### src/rtl/wb_mtimer_if.sv
// rtl/wb_mtimer_if.sv - Wishbone B4 pipelined bus interface used by the machine timer
interface wishbone_if #(
  parameter int ADDRESS_WIDTH = 32,
  parameter int DATA_WIDTH    = 32
);
  logic                      cyc;
  logic                      stb;
  logic                      we;
  logic [ADDRESS_WIDTH-1:0]  addr;
  logic [DATA_WIDTH/8-1:0]   sel;
  logic [DATA_WIDTH-1:0]     wdata;
  logic [DATA_WIDTH-1:0]     rdata;
  logic                      ack;
  logic                      stall;
  logic                      err;
  logic                      rty;

  modport MASTER (
    output cyc, stb, we, addr, sel, wdata,
    input  rdata, ack, stall, err, rty
  );

  modport SLAVE (
    input  cyc, stb, we, addr, sel, wdata,
    output rdata, ack, stall, err, rty
  );
endinterface

### src/rtl/wb_mtimer.sv
// rtl/wb_mtimer.sv - RISC-V machine timer (mtime/mtimecmp) as a pipelined Wishbone slave
module wb_mtimer #(
  parameter int PRESCALE      = 1,
  parameter int ADDRESS_WIDTH = 32,
  parameter int DATA_WIDTH    = 32
) (
  input  logic       clk_i,
  input  logic       rstn_i,
  wishbone_if.SLAVE  wb,
  output logic       timer_int_o
);

  logic                  accept;
  logic                  misaligned;
  logic                  wr_en;
  logic [1:0]            reg_sel;
  logic                  tick;
  logic [63:0]           mtime_q, mtime_d;
  logic [63:0]           mtimecmp_q, mtimecmp_d;
  logic [31:0]           rd_mux;
  logic [DATA_WIDTH-1:0] rdata_q;
  logic                  ack_q;
  logic                  err_q;
  logic                  unused_addr;

  // stall is never raised, so every strobe is accepted
  assign accept     = wb.cyc & wb.stb;
  assign misaligned = |wb.addr[1:0];
  assign reg_sel    = wb.addr[3:2];
  assign wr_en      = accept & wb.we & ~misaligned;
  assign unused_addr = ^wb.addr[ADDRESS_WIDTH-1:4];

  if (PRESCALE <= 1) begin : g_noscale
    assign tick = 1'b1;
  end else begin : g_scale
    localparam int PW = $clog2(PRESCALE);
    logic [PW-1:0] pre_q;

    assign tick = (pre_q == PW'(PRESCALE - 1));

    always_ff @(posedge clk_i or negedge rstn_i) begin
      if (!rstn_i) begin
        pre_q <= '0;
      end else if (tick) begin
        pre_q <= '0;
      end else begin
        pre_q <= pre_q + PW'(1);
      end
    end
  end

  function automatic logic [31:0] merge_bytes(input logic [31:0] old_val,
                                              input logic [31:0] new_val,
                                              input logic [3:0]  be);
    logic [31:0] res;
    for (int i = 0; i < 4; i++) begin
      res[8*i +: 8] = be[i] ? new_val[8*i +: 8] : old_val[8*i +: 8];
    end
    return res;
  endfunction

  // A software write to either mtime half wins over the tick and blocks carry
  always_comb begin
    mtime_d = mtime_q;
    if (wr_en && reg_sel == 2'd0) begin
      mtime_d[31:0] = merge_bytes(mtime_q[31:0], wb.wdata, wb.sel);
    end else if (wr_en && reg_sel == 2'd1) begin
      mtime_d[63:32] = merge_bytes(mtime_q[63:32], wb.wdata, wb.sel);
    end else if (tick) begin
      mtime_d = mtime_q + 64'd1;
    end
  end

  always_comb begin
    mtimecmp_d = mtimecmp_q;
    if (wr_en && reg_sel == 2'd2) begin
      mtimecmp_d[31:0] = merge_bytes(mtimecmp_q[31:0], wb.wdata, wb.sel);
    end else if (wr_en && reg_sel == 2'd3) begin
      mtimecmp_d[63:32] = merge_bytes(mtimecmp_q[63:32], wb.wdata, wb.sel);
    end
  end

  always_comb begin
    rd_mux = 32'd0;
    case (reg_sel)
      2'd0:    rd_mux = mtime_q[31:0];
      2'd1:    rd_mux = mtime_q[63:32];
      2'd2:    rd_mux = mtimecmp_q[31:0];
      default: rd_mux = mtimecmp_q[63:32];
    endcase
  end

  always_ff @(posedge clk_i or negedge rstn_i) begin
    if (!rstn_i) begin
      mtime_q     <= 64'd0;
      mtimecmp_q  <= 64'hFFFF_FFFF_FFFF_FFFF;
      ack_q       <= 1'b0;
      err_q       <= 1'b0;
      rdata_q     <= '0;
      timer_int_o <= 1'b0;
    end else begin
      mtime_q     <= mtime_d;
      mtimecmp_q  <= mtimecmp_d;
      ack_q       <= accept & ~misaligned;
      err_q       <= accept & misaligned;
      rdata_q     <= (accept && !wb.we && !misaligned) ? rd_mux : '0;
      timer_int_o <= (mtime_q >= mtimecmp_q);
    end
  end

  // A master that drops cyc has abandoned the cycle; swallow its response
  assign wb.ack   = ack_q & wb.cyc;
  assign wb.err   = err_q & wb.cyc;
  assign wb.rdata = rdata_q;
  assign wb.stall = 1'b0;
  assign wb.rty   = 1'b0;

endmodule

### src/flat_wrapper.sv
// flat-port wrapper written by rule: the top's interface ports become plain ports
module wb_mtimer_flat 
#(
  parameter int PRESCALE      = 1,
  parameter int ADDRESS_WIDTH = 32,
  parameter int DATA_WIDTH    = 32
)
  (clk_i, rstn_i, timer_int_o, wb_cyc, wb_stb, wb_we, wb_addr, wb_sel, wb_wdata, wb_rdata, wb_ack, wb_stall, wb_err, wb_rty);
  wishbone_if #(.ADDRESS_WIDTH(ADDRESS_WIDTH), .DATA_WIDTH(DATA_WIDTH)) wb_i ();
  input  logic clk_i;
  input  logic rstn_i;
  output logic timer_int_o;
  input wire logic [$bits(wb_i.cyc)-1:0] wb_cyc;
  input wire logic [$bits(wb_i.stb)-1:0] wb_stb;
  input wire logic [$bits(wb_i.we)-1:0] wb_we;
  input wire logic [$bits(wb_i.addr)-1:0] wb_addr;
  input wire logic [$bits(wb_i.sel)-1:0] wb_sel;
  input wire logic [$bits(wb_i.wdata)-1:0] wb_wdata;
  output wire logic [$bits(wb_i.rdata)-1:0] wb_rdata;
  output wire logic [$bits(wb_i.ack)-1:0] wb_ack;
  output wire logic [$bits(wb_i.stall)-1:0] wb_stall;
  output wire logic [$bits(wb_i.err)-1:0] wb_err;
  output wire logic [$bits(wb_i.rty)-1:0] wb_rty;
  assign wb_i.cyc = wb_cyc;
  assign wb_i.stb = wb_stb;
  assign wb_i.we = wb_we;
  assign wb_i.addr = wb_addr;
  assign wb_i.sel = wb_sel;
  assign wb_i.wdata = wb_wdata;
  assign wb_rdata = wb_i.rdata;
  assign wb_ack = wb_i.ack;
  assign wb_stall = wb_i.stall;
  assign wb_err = wb_i.err;
  assign wb_rty = wb_i.rty;
  wb_mtimer #(.PRESCALE(PRESCALE), .ADDRESS_WIDTH(ADDRESS_WIDTH), .DATA_WIDTH(DATA_WIDTH)) u_core (.clk_i(clk_i), .rstn_i(rstn_i), .wb(wb_i), .timer_int_o(timer_int_o));
endmodule
### config.mk
export PLATFORM = ihp-sg13g2
export DESIGN_NAME = wb_mtimer_flat
export DESIGN_NICKNAME = d
export VERILOG_FILES = /design/src/rtl/wb_mtimer_if.sv /design/src/rtl/wb_mtimer.sv /design/src/flat_wrapper.sv
export SDC_FILE = /design/constraint.sdc
export NUM_CORES = 1
export LEC_CHECK = 0
export ABC_AREA = 1
export BUFFER_PORTS_ARGS = -buffer_cell sg13g2_buf_2
export CAP_MARGIN = 5
export CORE_MARGIN = 20
export CORE_UTILIZATION = 24
export DETAILED_ROUTE_END_ITERATION = 7
export PLACE_DENSITY = 0.41
export SYNTH_ARGS = -nofsm -noshare
export SYNTH_HDL_FRONTEND = slang
export SYNTH_SLANG_ARGS = --single-unit
### constraint.sdc
create_clock -name clk_i -period 2.6 [get_ports clk_i]
set_input_delay 0.26 -clock clk_i [delete_from_list [all_inputs] [get_ports clk_i]]
set_output_delay 0.26 -clock clk_i [all_outputs]
set_load 0.02 [all_outputs]
# Word-level counts from Yosys, hierarchy flattened

Index checks and enable logic that the tools add are counted.

Register bits after elaboration: 163
Bits of input ports: 73
Output and inout port bits: 37

$add $sub $neg: 1
$lt $le $gt $ge: 1
Equality and inequality tests: 12
Multiplexer cells: 9
Bitwise logic cells: 10
Reduce and logical (&&, ||, !) cells: 26

Operators by type and width:

| operator              | count |
|---|---|
| $mux 32               | 4 |
| $pmux 32 s3           | 1 |
| $add 64x1->64 const B | 1 |
| $ge 64x64->1          | 1 |
| $mux 8                | 4 |
| $reduce_and 2->1      | 12 |
| $ne 2x2->1 const B    | 8 |
| $reduce_and 3->1      | 4 |
| $and 1x1->1           | 7 |
| $logic_and 1x1->1     | 6 |
| $eq 2x2->1 const B    | 2 |
| $not 1->1             | 3 |
| $eq 2x1->1 const B    | 1 |
| $logic_not 1->1       | 2 |
| $logic_not 2->1       | 1 |
| $ne 2x1->1 const B    | 1 |
| $reduce_or 2->1       | 1 |

# Longest topological paths before layout

Gate-level depths: netlist of run 1.

Depth after elaboration: 6
Depth in mapped cells: 20
Gate-level depth less buffers: 20

# Worst setup path before layout of run 1

OpenSTA, ideal clock, no wires.

Path kind: register to register
Start: register u_core.mtime_q[1]
End: register u_core.mtime_q[61]
Setup time: 0.118 ns
Arrival: 1.844 ns
Data required time: 2.482 ns
Setup slack: 0.638 ns
Stages on the path, launching flop included: 17
Buffers on the path: 1
Period minus slack after synthesis: 1.962 ns
Path through: dfrbpq_1 nand2_2 nor3_2 nand4_1 nor3_2 nand4_1 buf_4 nor3_2 nand4_1 nor3_2 nand4_1 nor3_2 nand2_2 nand2_2 nand3_1 nand2_2 nand2_2

Longest elaborated chain between the ends: 2

Ends and longest elaborated chain:

| item                   | RTL line         | source |
|---|---|---|
| from (decl)            | wb_mtimer.sv:18  | `logic [63:0] mtime_q, mtime_d;` |
| from (signal assigned) | wb_mtimer.sv:102 | `mtime_q <= mtime_d;` |
| $add 64x1->64          | wb_mtimer.sv:70  | `mtime_d = mtime_q + 64'd1;` |
| $mux 32                | wb_mtimer.sv:67  | `end else if (wr_en && reg_sel == 2'd1) begin` |

No other way between the ends.
A chain may end at the register's enable or synchronous reset.

# Worst setup path in the final report of run 1

Start: register u_core.mtime_q[1]
End: register u_core.mtime_q[55]

The elaborated chain is that of the path after synthesis.

==> metrics.txt, run 1 <==
# TYPE chip_impl_metric gauge
chip_impl_metric{name="route.vias.total",unit=""} 9504
chip_impl_info{name="rsz0062_at_grt",value="yes"} 1
chip_impl_info{name="layout.cells.most_common_list",value="nand2_1, inv_1, o21ai_1"} 1
chip_impl_metric{name="clk_latency",unit="ns"} 0.38
chip_impl_metric{name="cellPowerDensity",unit="mW/mm²"} 400
chip_impl_metric{name="die_area",unit="mm²"} 0.0972
chip_impl_metric{name="fanout_violations",unit=""} 1
chip_impl_metric{name="critical_path_peak_fanout",unit=""} 5
chip_impl_metric{name="dp.cells",unit=""} 1442
chip_impl_metric{name="drc",unit=""} 0
chip_impl_metric{name="placement_rows",unit=""} 71
chip_impl_metric{name="via_count_of_the_first_global_routing_pass",unit=""} 9982
chip_impl_info{name="cts_root_buffer",value="buf_8"} 1
chip_impl_metric{name="dp.final_hpwl",unit="mm"} 37.6
chip_impl_metric{name="clk_pin_slew",unit="ns"} 0.03
chip_impl_info{name="holdCritPathClass",value="in2reg"} 1
chip_impl_metric{name="clock.fmax",unit="GHz"} 0.411
chip_impl_metric{name="flow.area_growth_from_synthesis",unit="%"} 14.7
chip_impl_metric{name="h-tree-depth",unit=""} 5
chip_impl_info{name="violations",value="max-fanout violations"} 1
chip_impl_metric{name="cts_bufs_inserted",unit=""} 49
chip_impl_metric{name="synth.yosys.seq_area_share",unit="%"} 45.1
chip_impl_metric{name="period_share",unit="%"} 93.5
chip_impl_metric{name="fin_max_slew_vios",unit=""} 0
chip_impl_info{name="endpoint_kind",value="flop"} 1
chip_impl_info{name="setup.worst_path.start",value="u_core.mtime_q[1]$_DFFE_PN0P_"} 1
chip_impl_info{name="timing_worst_setup_path_type",value="reg2reg"} 1
chip_impl_metric{name="floorplan.initialDensity",unit="%"} 24.3
chip_impl_metric{name="antenna_found_initial",unit=""} 0
chip_impl_metric{name="drive_above_1_share",unit="%"} 10.7
chip_impl_metric{name="ys.warnings.count",unit=""} 1
chip_impl_metric{name="worst_hold_path.num_cells",unit=""} 2
chip_impl_metric{name="setup_viol",unit=""} 0
chip_impl_metric{name="ys_ff_latch",unit=""} 163
chip_impl_metric{name="area_share_of_the_largest_cell_type_after_synthesis",unit="%"} 45.1
chip_impl_metric{name="max-vdd-ir-drop",unit="V"} 0.0165
chip_impl_info{name="outcome",value="complete, but fails checks"} 1
chip_impl_metric{name="sum_of_negative_setup_slack",unit="ns"} 0
chip_impl_metric{name="metal3WireLength",unit="mm"} 23.1
chip_impl_metric{name="finish.cell_count_without_fillers",unit=""} 1506
chip_impl_metric{name="core",unit="mm²"} 0.0728
chip_impl_metric{name="portBuffers",unit=""} 79
chip_impl_metric{name="post-route-min-period",unit="ns"} 2.43
chip_impl_metric{name="layout_skew",unit="ns"} 0.00719
chip_impl_metric{name="clock-sinks",unit=""} 163
chip_impl_metric{name="syn_inst",unit=""} 1331
chip_impl_metric{name="critPathArrivalTime",unit="ns"} 2.69
chip_impl_metric{name="clock_path_buffers",unit=""} 3
chip_impl_info{name="most_common_library_cell_in_the_layout_ignoring_fill_and_taps",value="nand2_1"} 1
chip_impl_metric{name="power.static_leakage",unit="nW"} 3340
chip_impl_metric{name="syn_area_per_cell",unit="µm²"} 13.3
chip_impl_metric{name="layout.nets",unit=""} 1578
chip_impl_metric{name="routed-wl-metal4",unit="mm"} 1.00
chip_impl_metric{name="drt_pass1_iterations",unit=""} 4
chip_impl_metric{name="syn_area",unit="mm²"} 0.0177
chip_impl_info{name="worst_r2r_endpoint",value="u_core.mtime_q[55]$_DFFE_PN0P_"} 1
chip_impl_metric{name="whs",unit="ns"} 0.0437
chip_impl_metric{name="synth.distinct_cells",unit=""} 30
chip_impl_metric{name="metal2_length",unit="mm"} 23.1
chip_impl_metric{name="io-pin-count",unit=""} 110
chip_impl_info{name="yosysTopAreaCell",value="dfrbpq_1"} 1
chip_impl_metric{name="track_usage",unit="%"} 6.37
chip_impl_metric{name="vias_per_cell",unit=""} 6.31
chip_impl_metric{name="dieWidth",unit="µm"} 312
chip_impl_metric{name="fp.dieH",unit="µm"} 312
chip_impl_metric{name="timing.reg2reg.setup_slack",unit="ns"} 0.17
chip_impl_metric{name="routed_wl",unit="mm"} 47.3
chip_impl_metric{name="max-slew-margin-rel",unit="%"} 80.5
chip_impl_metric{name="drtIter0Drc",unit=""} 377
chip_impl_metric{name="drt.antenna.violating_nets",unit=""} 0
chip_impl_metric{name="drt-wirelength-per-cell",unit="µm"} 31.4
chip_impl_metric{name="gp_congestion",unit=""} 0.487
chip_impl_metric{name="timing.critical_path.required",unit="ns"} 2.86
chip_impl_info{name="critical_path.reg2reg.startpoint",value="u_core.mtime_q[1]$_DFFE_PN0P_"} 1
chip_impl_metric{name="layout.core_utilization",unit="%"} 27.9
chip_impl_metric{name="antenna_cells_inserted",unit=""} 0
chip_impl_info{name="critical_path.startpoint_type",value="flop"} 1
chip_impl_metric{name="p_total",unit="W"} 0.00812
chip_impl_info{name="yosys-top-cells-area",value="dfrbpq_1, o21ai_1, nand2_1"} 1
chip_impl_info{name="tritoncts",value="done"} 1
chip_impl_metric{name="grt_max_degree",unit=""} 17
chip_impl_metric{name="max-cap-violations",unit=""} 0
chip_impl_metric{name="grt.overflow.total",unit=""} 0
chip_impl_metric{name="wire_length_of_the_first_global_routing_pass",unit="mm"} 70.8
chip_impl_metric{name="floorplan.tapcells",unit=""} 0
chip_impl_metric{name="tightestPinTransition",unit="ns"} 0.489
chip_impl_metric{name="final-hold-violation-count",unit=""} 0
chip_impl_metric{name="r2r_cells",unit=""} 17
chip_impl_info{name="worstSetupEndpoint",value="u_core.mtime_q[55]$_DFFE_PN0P_"} 1
==> final cells by class <==
class | instances | area [µm²]
clock inverter | 3 | 16.3
clock buffer | 49 | 1500
tie | 2 | 14.5
timing repair buffer | 211 | 1750
multi-input combinational | 874 | 7930
sequential | 163 | 7990
inverter | 204 | 1110
fill | 5105 | 52500
==> worst min-delay path by stage <==
stage,start,end,slack (ns)
4_1_cts,wb_wdata[20],u_core.mtimecmp_q[52]$_DFFE_PN1P_,0.006
3_3_place_gp,u_core.mtimecmp_q[21]$_DFFE_PN1P_,u_core.mtimecmp_q[21]$_DFFE_PN1P_,0.28
2_1_floorplan,u_core.mtimecmp_q[0]$_DFFE_PN1P_,u_core.mtimecmp_q[0]$_DFFE_PN1P_,0.27
3_5_place_dp,u_core.mtimecmp_q[41]$_DFFE_PN1P_,u_core.mtimecmp_q[41]$_DFFE_PN1P_,0.28
6_report,wb_wdata[5],u_core.mtimecmp_q[37]$_DFFE_PN1P_,0.04
5_1_grt,wb_stb,u_core.err_q$_DFF_PN0_,0.005
==> report_power, final <==
group / internal, W / switching (W) / total (W)
clock network: 0.00183 / 0.000879 / 0.00271
logic: 0.000425 / 0.000730 / 0.00115
registers: 0.00392 / 0.000329 / 0.00425
==> synth_stat cells <==
master and count:
o21ai_1 187, nand2_1 229, nor2_2 2, inv_2 2
buf_4 4, a21oi_1 123, nand2b_2 1, tielo 1
a22oi_1 87, buf_1 83, nor2_1 62, nor4_2 1
nand4_1 16, nor4_1 13, inv_1 202, nand2_2 6
and3_1 2, xor2_1 1, dfrbpq_1 163, nand2b_1 11
buf_2 2, a221oi_1 2, xnor2_1 25, nor3_1 21
a21o_1 9, nand3_1 49, nand3b_1 5, and2_1 2
nor2b_1 9, nor3_2 11
==> cell families after synthesis <==
logic type | after synthesis | synth area share, %
flops | 163 | 45.1
other cells | 1 | 0.0410
simple gates | 440 | 20.6
compound gates | 408 | 22.0
buf+inv | 293 | 10.1
xor+xnor | 26 | 2.13
==> per-layer routing <==
metal	vias up	GRT usage [%]	part of all wire, %
Metal1	4912	-	-
Metal2	4436	14.3	49
Metal3	152	11.3	49
Metal4	4	0.144	2.1
Metal5	-	0.0420	0.19
==> registers in the layout (all words and copies together), names as in the netlist <==
signal and cells:
u_core.mtime_q 64, u_core.mtimecmp_q 64, u_core.wb.rdata 32, u_core.ack_q 1, u_core.err_q 1, u_core.timer_int_o 1
==> worst max-delay path, cell delays in order (launching register included) <==
cell and delay [ns]:
dfrbpq_2 0.20, nand2_2 0.07, nor3_2 0.13, nand4_1 0.14, buf_2 0.11, nor3_2 0.13, nand4_1 0.12, buf_2 0.14
nor3_2 0.18, nand3_1 0.16, nor3_2 0.13, nand4_1 0.22, nor3_2 0.17, buf_8 0.12, buf_1 0.07, xnor2_1 0.08
nand2_1 0.06, a22oi_1 0.07
==> metrics by stage <==
step	worst slack [ns]	area, µm²
after detailed placement	0.199	18700
after CTS	0.188	20200
final	0.169	20300
after global placement	0.230	18700
after global routing	-0.0109	20300
after floorplan	0.638	17700
==> timing repair <==
action                                  CTS  global route
hold buffers                              0             2
resized for setup                         0             2
setup buffers                             0            10
endpoints found under the setup margin    0            10
hold endpoints to repair                  0             3
No activity file was read; power rests on OpenSTA's default activity.
==> inputs of run 2 (changes only) <==
Settings changed: CTS_BUF_LIST from default to sg13g2_buf_8.
==> run 2 against run 1 <==
The flow still finishes with violations (max-fanout violations). Critical endpoint unchanged. Combinational power barely moved. Wire length barely moved. Largest power group unchanged. Global-route usage barely moved. Non-clock buffer count fell by 2. Critical path type unchanged.
==> metrics.txt, run 2 (synthesis results as in run 1) <==
# TYPE chip_impl_metric gauge
chip_impl_info{name="outcome",value="complete, but fails checks"} 1
chip_impl_info{name="violations",value="max-fanout violations"} 1
chip_impl_metric{name="antenna_found_initial",unit=""} 0
chip_impl_metric{name="timing.critical_path.required",unit="ns"} 2.79
chip_impl_info{name="layout.cells.most_common_list",value="nand2_1, inv_1, o21ai_1"} 1
chip_impl_metric{name="cellPowerDensity",unit="mW/mm²"} 380
chip_impl_metric{name="vias_per_cell",unit=""} 6.33
chip_impl_metric{name="grt_max_degree",unit=""} 17
chip_impl_metric{name="drt_pass1_iterations",unit=""} 4
chip_impl_metric{name="dieWidth",unit="µm"} 312
chip_impl_metric{name="critical_path_peak_fanout",unit=""} 5
chip_impl_metric{name="clk_latency",unit="ns"} 0.32
chip_impl_metric{name="gp_congestion",unit=""} 0.487
chip_impl_metric{name="timing.reg2reg.setup_slack",unit="ns"} 0.21
chip_impl_metric{name="fin_max_slew_vios",unit=""} 0
chip_impl_info{name="cts_root_buffer",value="buf_8"} 1
chip_impl_metric{name="cts_bufs_inserted",unit=""} 49
chip_impl_metric{name="floorplan.initialDensity",unit="%"} 24.3
chip_impl_info{name="critical_path.startpoint_type",value="flop"} 1
chip_impl_metric{name="clk_pin_slew",unit="ns"} 0.03
chip_impl_metric{name="max-slew-margin-rel",unit="%"} 80.2
chip_impl_metric{name="clock.fmax",unit="GHz"} 0.418
chip_impl_metric{name="n_fill_cell",unit=""} 5140
chip_impl_metric{name="comb_power_share",unit="%"} 15.2
chip_impl_metric{name="io-pin-count",unit=""} 110
chip_impl_metric{name="grt.overflow.total",unit=""} 0
chip_impl_metric{name="clock_group_share_of_total_power",unit="%"} 28.8
chip_impl_metric{name="max-vdd-ir-drop",unit="V"} 0.0108
chip_impl_metric{name="final-hold-violation-count",unit=""} 0
chip_impl_metric{name="core",unit="mm²"} 0.0728
chip_impl_metric{name="cellInternalPower",unit="W"} 0.00573
chip_impl_metric{name="wire_length_of_the_first_global_routing_pass",unit="mm"} 70.8
chip_impl_metric{name="flow.area_growth_from_synthesis",unit="%"} 12.5
chip_impl_metric{name="track_usage",unit="%"} 6.36
chip_impl_metric{name="placement_rows",unit=""} 71
chip_impl_metric{name="antenna_cells_inserted",unit=""} 0
chip_impl_metric{name="power.sequential.fraction",unit="%"} 56.0
chip_impl_metric{name="power.static_leakage",unit="nW"} 3350
chip_impl_metric{name="max-cap-violations",unit=""} 0
chip_impl_metric{name="via_count_of_the_first_global_routing_pass",unit=""} 9983
chip_impl_info{name="endpoint_kind",value="flop"} 1
chip_impl_info{name="timing_worst_setup_path_type",value="reg2reg"} 1
chip_impl_info{name="holdCritPathClass",value="in2reg"} 1
chip_impl_metric{name="switchingPower",unit="W"} 0.00185
chip_impl_metric{name="drc",unit=""} 0
chip_impl_metric{name="drt.antenna.violating_nets",unit=""} 0
chip_impl_metric{name="layout.nets",unit=""} 1576
chip_impl_info{name="hold_path.startpoint",value="wb_wdata[21]"} 1
chip_impl_metric{name="route.vias.total",unit=""} 9514
chip_impl_metric{name="drive_above_1_share",unit="%"} 10.7
chip_impl_metric{name="clock_path_buffers",unit=""} 3
chip_impl_metric{name="post-route-cell-area",unit="mm²"} 0.0199
chip_impl_metric{name="layout.core_utilization",unit="%"} 27.4
chip_impl_info{name="critical_path.reg2reg.startpoint",value="u_core.mtime_q[1]$_DFFE_PN0P_"} 1
chip_impl_metric{name="period_share",unit="%"} 91.9
chip_impl_metric{name="setup_viol",unit=""} 0
chip_impl_metric{name="drtIter0Drc",unit=""} 338
chip_impl_info{name="rsz0062_at_grt",value="yes"} 1
chip_impl_metric{name="worst_hold_path.num_cells",unit=""} 2
chip_impl_metric{name="fp.dieH",unit="µm"} 312
chip_impl_metric{name="r2r_cells",unit=""} 17
chip_impl_metric{name="die_area",unit="mm²"} 0.0972
chip_impl_metric{name="placement.cell_area",unit="mm²"} 0.0187
chip_impl_info{name="tritoncts",value="done"} 1
chip_impl_metric{name="routed_wl",unit="mm"} 47.2
chip_impl_metric{name="critPathArrivalTime",unit="ns"} 2.58
chip_impl_metric{name="drt-wirelength-per-cell",unit="µm"} 31.4
chip_impl_info{name="worst_r2r_endpoint",value="u_core.mtime_q[55]$_DFFE_PN0P_"} 1
chip_impl_metric{name="post-route-min-period",unit="ns"} 2.39
chip_impl_metric{name="dp.final_hpwl",unit="mm"} 37.6
chip_impl_info{name="most_common_library_cell_in_the_layout_ignoring_fill_and_taps",value="nand2_1"} 1
chip_impl_metric{name="switching_share",unit="%"} 24.4
chip_impl_metric{name="layout_skew",unit="ns"} 0.00843
chip_impl_metric{name="whs",unit="ns"} 0.105
chip_impl_metric{name="floorplan.tapcells",unit=""} 0
chip_impl_metric{name="portBuffers",unit=""} 79
chip_impl_metric{name="clock-sinks",unit=""} 163
chip_impl_info{name="min_delay_worst_endpoint",value="u_core.mtimecmp_q[53]$_DFFE_PN1P_"} 1
chip_impl_metric{name="tightestPinTransition",unit="ns"} 0.498
chip_impl_metric{name="fanout_violations",unit=""} 1
chip_impl_metric{name="h-tree-depth",unit=""} 5
==> run 2: cell types whose count changed in the layout (fill, tap and decap cells not counted) <==
cell           previous run  this run
buf_8                    36        52
dlygate4sd3_1             2         0
buf_16                   16         0
==> run 2: timing repair <==
item | 4_1_cts | 5_1_grt
endpoints found under the setup margin | 0 | 10
gates resized for setup | 0 | 2
endpoints found under the hold margin | 0 | 0
hold buffers | 0 | 0
setup buffers | 0 | 10
==> run 2: routing by layer <==
metal / wire (µm) / share of wire [%] / vias up / global-route usage (%)
Metal2: 22700 / 48 / 4446 / 14.2
Metal4: 1370 / 2.9 / 4 / 0.144
Metal3: 23000 / 49 / 159 / 11.3
Metal5: 91 / 0.19 / - / 0.0420
Metal1: - / - / 4905 / -
==> run 2: power groups by stage <==
stage	clock network, W	logic (W)	registers, W
finish	0.00218	0.00115	0.00425
global route	0.00233	0.00131	0.00430
CTS	0.00222	0.00114	0.00425
detailed placement	0	0.00113	0.00428
global placement	0	0.00113	0.00428
floorplan	0	0.000936	0.00408
==> run 2: worst max path at each step <==
| stage | startpoint | end | slack [ns] | cells after the start |
|---|---|---|---|---|
| 5_1_grt | u_core.mtime_q[1]$_DFFE_PN0P_ | u_core.mtime_q[59]$_DFFE_PN0P_ | -0.01 | 18 |
| 3_3_place_gp | u_core.mtime_q[1]$_DFFE_PN0P_ | u_core.mtime_q[52]$_DFFE_PN0P_ | 0.23 | 16 |
| 2_1_floorplan | u_core.mtime_q[1]$_DFFE_PN0P_ | u_core.mtime_q[61]$_DFFE_PN0P_ | 0.64 | 16 |
| 3_5_place_dp | u_core.mtime_q[1]$_DFFE_PN0P_ | u_core.mtime_q[51]$_DFFE_PN0P_ | 0.20 | 15 |
| 6_report | u_core.mtime_q[1]$_DFFE_PN0P_ | u_core.mtime_q[55]$_DFFE_PN0P_ | 0.21 | 17 |
| 4_1_cts | u_core.mtime_q[1]$_DFFE_PN0P_ | u_core.mtime_q[63]$_DFFE_PN0P_ | 0.19 | 17 |
==> run 2: final cells by class <==
cell class / instances / area, µm² / share of cell area [%]
Sequential cell: 163 / 7990 / 40.1
Multi-Input combinational cell: 874 / 7930 / 39.8
Timing Repair Buffer: 209 / 1720 / 8.62
Clock buffer: 49 / 1160 / 5.80
Inverter: 204 / 1110 / 5.59
Clock inverter: 3 / 16.3 / 0.0819
Tie cell: 2 / 14.5 / 0.0728
==> run 2: stage by stage <==
| stage | setup slack, ns | std cells | power, W | TNS (ns) |
|---|---|---|---|---|
| 5_1_grt | -0.0113 | 1504 | 0.00794 | -0.0213 |
| 2_1_floorplan | 0.638 | 1332 | 0.00502 | 0 |
| 6_report | 0.210 | 1504 | 0.00759 | 0 |
| 3_5_place_dp | 0.199 | 1442 | 0.00541 | 0 |
| 4_1_cts | 0.186 | 1494 | 0.00761 | 0 |
| 3_3_place_gp | 0.230 | 1442 | 0.00541 | 0 |
==> run 2: critical path, cell delays in order, from the launching register on <==
cell	delay [ns]
dfrbpq_2	0.20
nand2_2	0.07
nor3_2	0.13
nand4_1	0.14
buf_2	0.11
nor3_2	0.12
nand4_1	0.12
buf_2	0.14
nor3_2	0.18
nand3_1	0.16
nor3_2	0.13
nand4_1	0.21
nor3_2	0.17
buf_8	0.11
buf_1	0.07
xnor2_1	0.08
nand2_1	0.06
a22oi_1	0.07
==> inputs of run 3 (changes only) <==
Settings changed: SLEW_MARGIN from default to 20.
Clock period 2.6 ns to 2.81 ns, I/O delays scaled along.
==> run 3 against run 2 <==
The flow still finishes with violations (max-fanout violations). Wire length down 0.87%. Combinational power down 9%. Critical path depth is the same. Cell area shrank 1.0%. Clock skew fell by 0.0027 ns. Sequential power decreased by 7.5%. Clock power decreased by 7%. Setup slack gained 0.12 ns. Power fell by 7.8%. Cell count decreased by 1.3%. First-iteration DRC count is 5.6% lower. Global-route usage down 0.061 points. Largest cell class unchanged. Largest power group unchanged.
==> metrics.txt, run 3 (synthesis results as in run 1) <==
# TYPE chip_impl_metric gauge
chip_impl_metric{name="drc",unit=""} 0
chip_impl_metric{name="n_fill_cell",unit=""} 5124
chip_impl_metric{name="worst_hold_path.num_cells",unit=""} 2
chip_impl_info{name="critical_path.reg2reg.startpoint",value="u_core.mtime_q[1]$_DFFE_PN0P_"} 1
chip_impl_metric{name="drive_above_1_share",unit="%"} 10.4
chip_impl_metric{name="critPathArrivalTime",unit="ns"} 2.68
chip_impl_metric{name="metal2_length",unit="mm"} 22.7
chip_impl_metric{name="h-tree-depth",unit=""} 5
chip_impl_metric{name="cts_hold_repair.buffers",unit=""} 0
chip_impl_metric{name="clock_path_buffers",unit=""} 3
chip_impl_metric{name="grt.overflow.total",unit=""} 0
chip_impl_metric{name="critical_path_peak_fanout",unit=""} 5
chip_impl_metric{name="sum_of_negative_setup_slack",unit="ns"} 0
chip_impl_info{name="endpoint_kind",value="flop"} 1
chip_impl_metric{name="track_usage",unit="%"} 6.30
chip_impl_metric{name="r2r_cells",unit=""} 17
chip_impl_metric{name="power.sequential.fraction",unit="%"} 56.2
chip_impl_info{name="hold_path.startpoint",value="wb_wdata[25]"} 1
chip_impl_metric{name="whs",unit="ns"} 0.125
chip_impl_metric{name="drt_pass1_iterations",unit=""} 4
chip_impl_metric{name="max-vdd-ir-drop",unit="V"} 0.00717
chip_impl_metric{name="comb_power_share",unit="%"} 15.0
chip_impl_info{name="worstPathCellList",value="nand2_2 > nor3_2 > nand4_1 > nor3_2 > nand4_1 > buf_1 > nor3_2 > nand4_1 > nor3_2 > buf_1 > nand3_1 > nor3_2 > nand3_1 > nand2_1 > nand3_1 > nand2_1 > nand2_1"} 1
chip_impl_metric{name="portBuffers",unit=""} 79
chip_impl_metric{name="dieWidth",unit="µm"} 312
chip_impl_info{name="worst_r2r_endpoint",value="u_core.mtime_q[50]$_DFFE_PN0P_"} 1
chip_impl_info{name="min_delay_worst_endpoint",value="u_core.mtimecmp_q[25]$_DFFE_PN1P_"} 1
chip_impl_metric{name="io-pin-count",unit=""} 110
chip_impl_metric{name="clock_group_share_of_total_power",unit="%"} 28.8
chip_impl_metric{name="timing.reg2reg.setup_slack",unit="ns"} 0.33
chip_impl_metric{name="fp.dieH",unit="µm"} 312
chip_impl_info{name="critical_path.startpoint_type",value="flop"} 1
chip_impl_metric{name="routed-wl-metal4",unit="µm"} 710
chip_impl_metric{name="floorplan.initialDensity",unit="%"} 24.3
chip_impl_metric{name="cts_setup_buffers",unit=""} 0
chip_impl_metric{name="post-route-cell-area",unit="mm²"} 0.0197
chip_impl_metric{name="route.vias.total",unit=""} 9335
chip_impl_metric{name="die_area",unit="mm²"} 0.0972
chip_impl_metric{name="grt_max_degree",unit=""} 17
chip_impl_info{name="timing.critical_path.slowest_stage_cell",value="nand4_1"} 1
chip_impl_metric{name="cts_bufs_inserted",unit=""} 49
chip_impl_metric{name="wire_length_of_the_first_global_routing_pass",unit="mm"} 70.0
chip_impl_info{name="violations",value="max-fanout violations"} 1
chip_impl_metric{name="antenna_found_initial",unit=""} 0
chip_impl_info{name="critical_path.most_common_cell",value="nor3_2"} 1
chip_impl_metric{name="flow.area_growth_from_synthesis",unit="%"} 11.4
chip_impl_metric{name="clk_latency",unit="ns"} 0.32
chip_impl_metric{name="antenna_cells_inserted",unit=""} 0
chip_impl_metric{name="period_share",unit="%"} 88.2
chip_impl_metric{name="gp_congestion",unit=""} 0.486
chip_impl_info{name="layout.cells.most_common_list",value="nand2_1, inv_1, o21ai_1"} 1
chip_impl_metric{name="clk_pin_slew",unit="ns"} 0.03
chip_impl_info{name="timing_worst_setup_path_type",value="reg2reg"} 1
chip_impl_metric{name="fin_max_slew_vios",unit=""} 0
chip_impl_metric{name="max-cap-violations",unit=""} 0
chip_impl_metric{name="placement.cell_area",unit="mm²"} 0.0186
chip_impl_metric{name="layout.core_utilization",unit="%"} 27.1
chip_impl_metric{name="layout_skew",unit="ns"} 0.00574
chip_impl_metric{name="routed_wl",unit="mm"} 46.8
chip_impl_metric{name="floorplan.tapcells",unit=""} 0
chip_impl_metric{name="cellInternalPower",unit="W"} 0.00529
chip_impl_metric{name="final-hold-violation-count",unit=""} 0
chip_impl_info{name="cts_root_buffer",value="buf_8"} 1
chip_impl_metric{name="placement_rows",unit=""} 71
chip_impl_metric{name="vias_per_cell",unit=""} 6.29
chip_impl_metric{name="layout.nets",unit=""} 1556
chip_impl_metric{name="dp.final_hpwl",unit="mm"} 37.4
chip_impl_metric{name="tightestPinTransition",unit="ns"} 0.435
chip_impl_metric{name="clock.fmax",unit="GHz"} 0.403
chip_impl_metric{name="clock-sinks",unit=""} 163
chip_impl_metric{name="max-slew-margin-rel",unit="%"} 82.6
chip_impl_info{name="tritoncts",value="done"} 1
chip_impl_info{name="holdCritPathClass",value="in2reg"} 1
chip_impl_metric{name="metal3WireLength",unit="mm"} 23.4
chip_impl_metric{name="via_count_of_the_first_global_routing_pass",unit=""} 9737
chip_impl_metric{name="setup_viol",unit=""} 0
chip_impl_metric{name="switchingPower",unit="W"} 0.00170
chip_impl_metric{name="critical-path-max-stage-delay",unit="ns"} 0.22
chip_impl_metric{name="drt-wirelength-per-cell",unit="µm"} 31.6
chip_impl_metric{name="post-route-min-period",unit="ns"} 2.48
chip_impl_metric{name="timing.critical_path.required",unit="ns"} 3.01
chip_impl_metric{name="cellPowerDensity",unit="mW/mm²"} 354
chip_impl_info{name="most_common_library_cell_in_the_layout_ignoring_fill_and_taps",value="nand2_1"} 1
chip_impl_info{name="outcome",value="complete, but fails checks"} 1
chip_impl_metric{name="fanout_violations",unit=""} 1
chip_impl_metric{name="drt.antenna.violating_nets",unit=""} 0
chip_impl_metric{name="cts_resized",unit=""} 0
chip_impl_info{name="rsz0062_at_grt",value="no"} 1
chip_impl_metric{name="core",unit="mm²"} 0.0728
chip_impl_metric{name="power.static_leakage",unit="nW"} 3370
chip_impl_metric{name="switching_share",unit="%"} 24.3
chip_impl_metric{name="drtIter0Drc",unit=""} 319
[run 3: cell types whose count changed in the layout (fill, tap and decap cells not counted)]
cell / before / now
dfrbpq_1: 161 / 163
buf_8: 52 / 49
dfrbpq_2: 2 / 0
buf_2: 84 / 82
buf_1: 122 / 107
[run 3: area by class of cell]
type / instances / area [µm²] / share of cell area, %
inverters: 204 / 1110 / 5.64
multi-input cells: 874 / 7930 / 40.2
tie cells: 2 / 14.5 / 0.0735
clock inverters: 3 / 16.3 / 0.0827
clock buffers: 49 / 1160 / 5.85
flip-flops and latches: 163 / 7990 / 40.5
repair buffers: 189 / 1520 / 7.70
[run 3: stage by stage]
stage	power, W	setup WS, ns	std cells
floorplan	0.00464	0.848	1332
global placement	0.00500	0.362	1432
detailed placement	0.00501	0.320	1432
CTS	0.00704	0.317	1484
global route	0.00733	0.0640	1484
finish	0.00700	0.331	1484
[run 3: how the worst max path moves through the flow]
stage          slack [ns]                           from  depth (start not counted)                        endpoint
2_1_floorplan        0.85  u_core.mtime_q[1]$_DFFE_PN0P_                         16  u_core.mtime_q[61]$_DFFE_PN0P_
3_3_place_gp         0.36                     wb_addr[0]                         13  u_core.mtime_q[52]$_DFFE_PN0P_
3_5_place_dp         0.32  u_core.mtime_q[1]$_DFFE_PN0P_                         16  u_core.mtime_q[61]$_DFFE_PN0P_
4_1_cts              0.32  u_core.mtime_q[1]$_DFFE_PN0P_                         16  u_core.mtime_q[61]$_DFFE_PN0P_
5_1_grt              0.06  u_core.mtime_q[2]$_DFFE_PN0P_                         16  u_core.mtime_q[63]$_DFFE_PN0P_
6_report             0.33  u_core.mtime_q[1]$_DFFE_PN0P_                         17  u_core.mtime_q[50]$_DFFE_PN0P_
[run 3: worst max-delay path, delay by kind of cell, from the launching register on]
kind	cells	cell delay, ns
DFF	1	0.21
and+or+nand+nor	15	1.87
buffers and inverters	2	0.30
[run 3: per-layer routing]
metal | vias up | track usage [%] | part of all wire (%)
Metal5 | - | 0 | 0.013
Metal1 | 4853 | - | -
Metal3 | 125 | 11.3 | 50
Metal2 | 4355 | 14.1 | 48
Metal4 | 2 | 0 | 1.5
[run 3: power groups by stage]
stage	combinational [W]	sequential (W)	clock, W
4_1_cts	0.00105	0.00394	0.00205
6_report	0.00105	0.00393	0.00202
3_5_place_dp	0.00104	0.00396	0
2_1_floorplan	0.000866	0.00377	0
3_3_place_gp	0.00104	0.00396	0
5_1_grt	0.00119	0.00398	0.00216
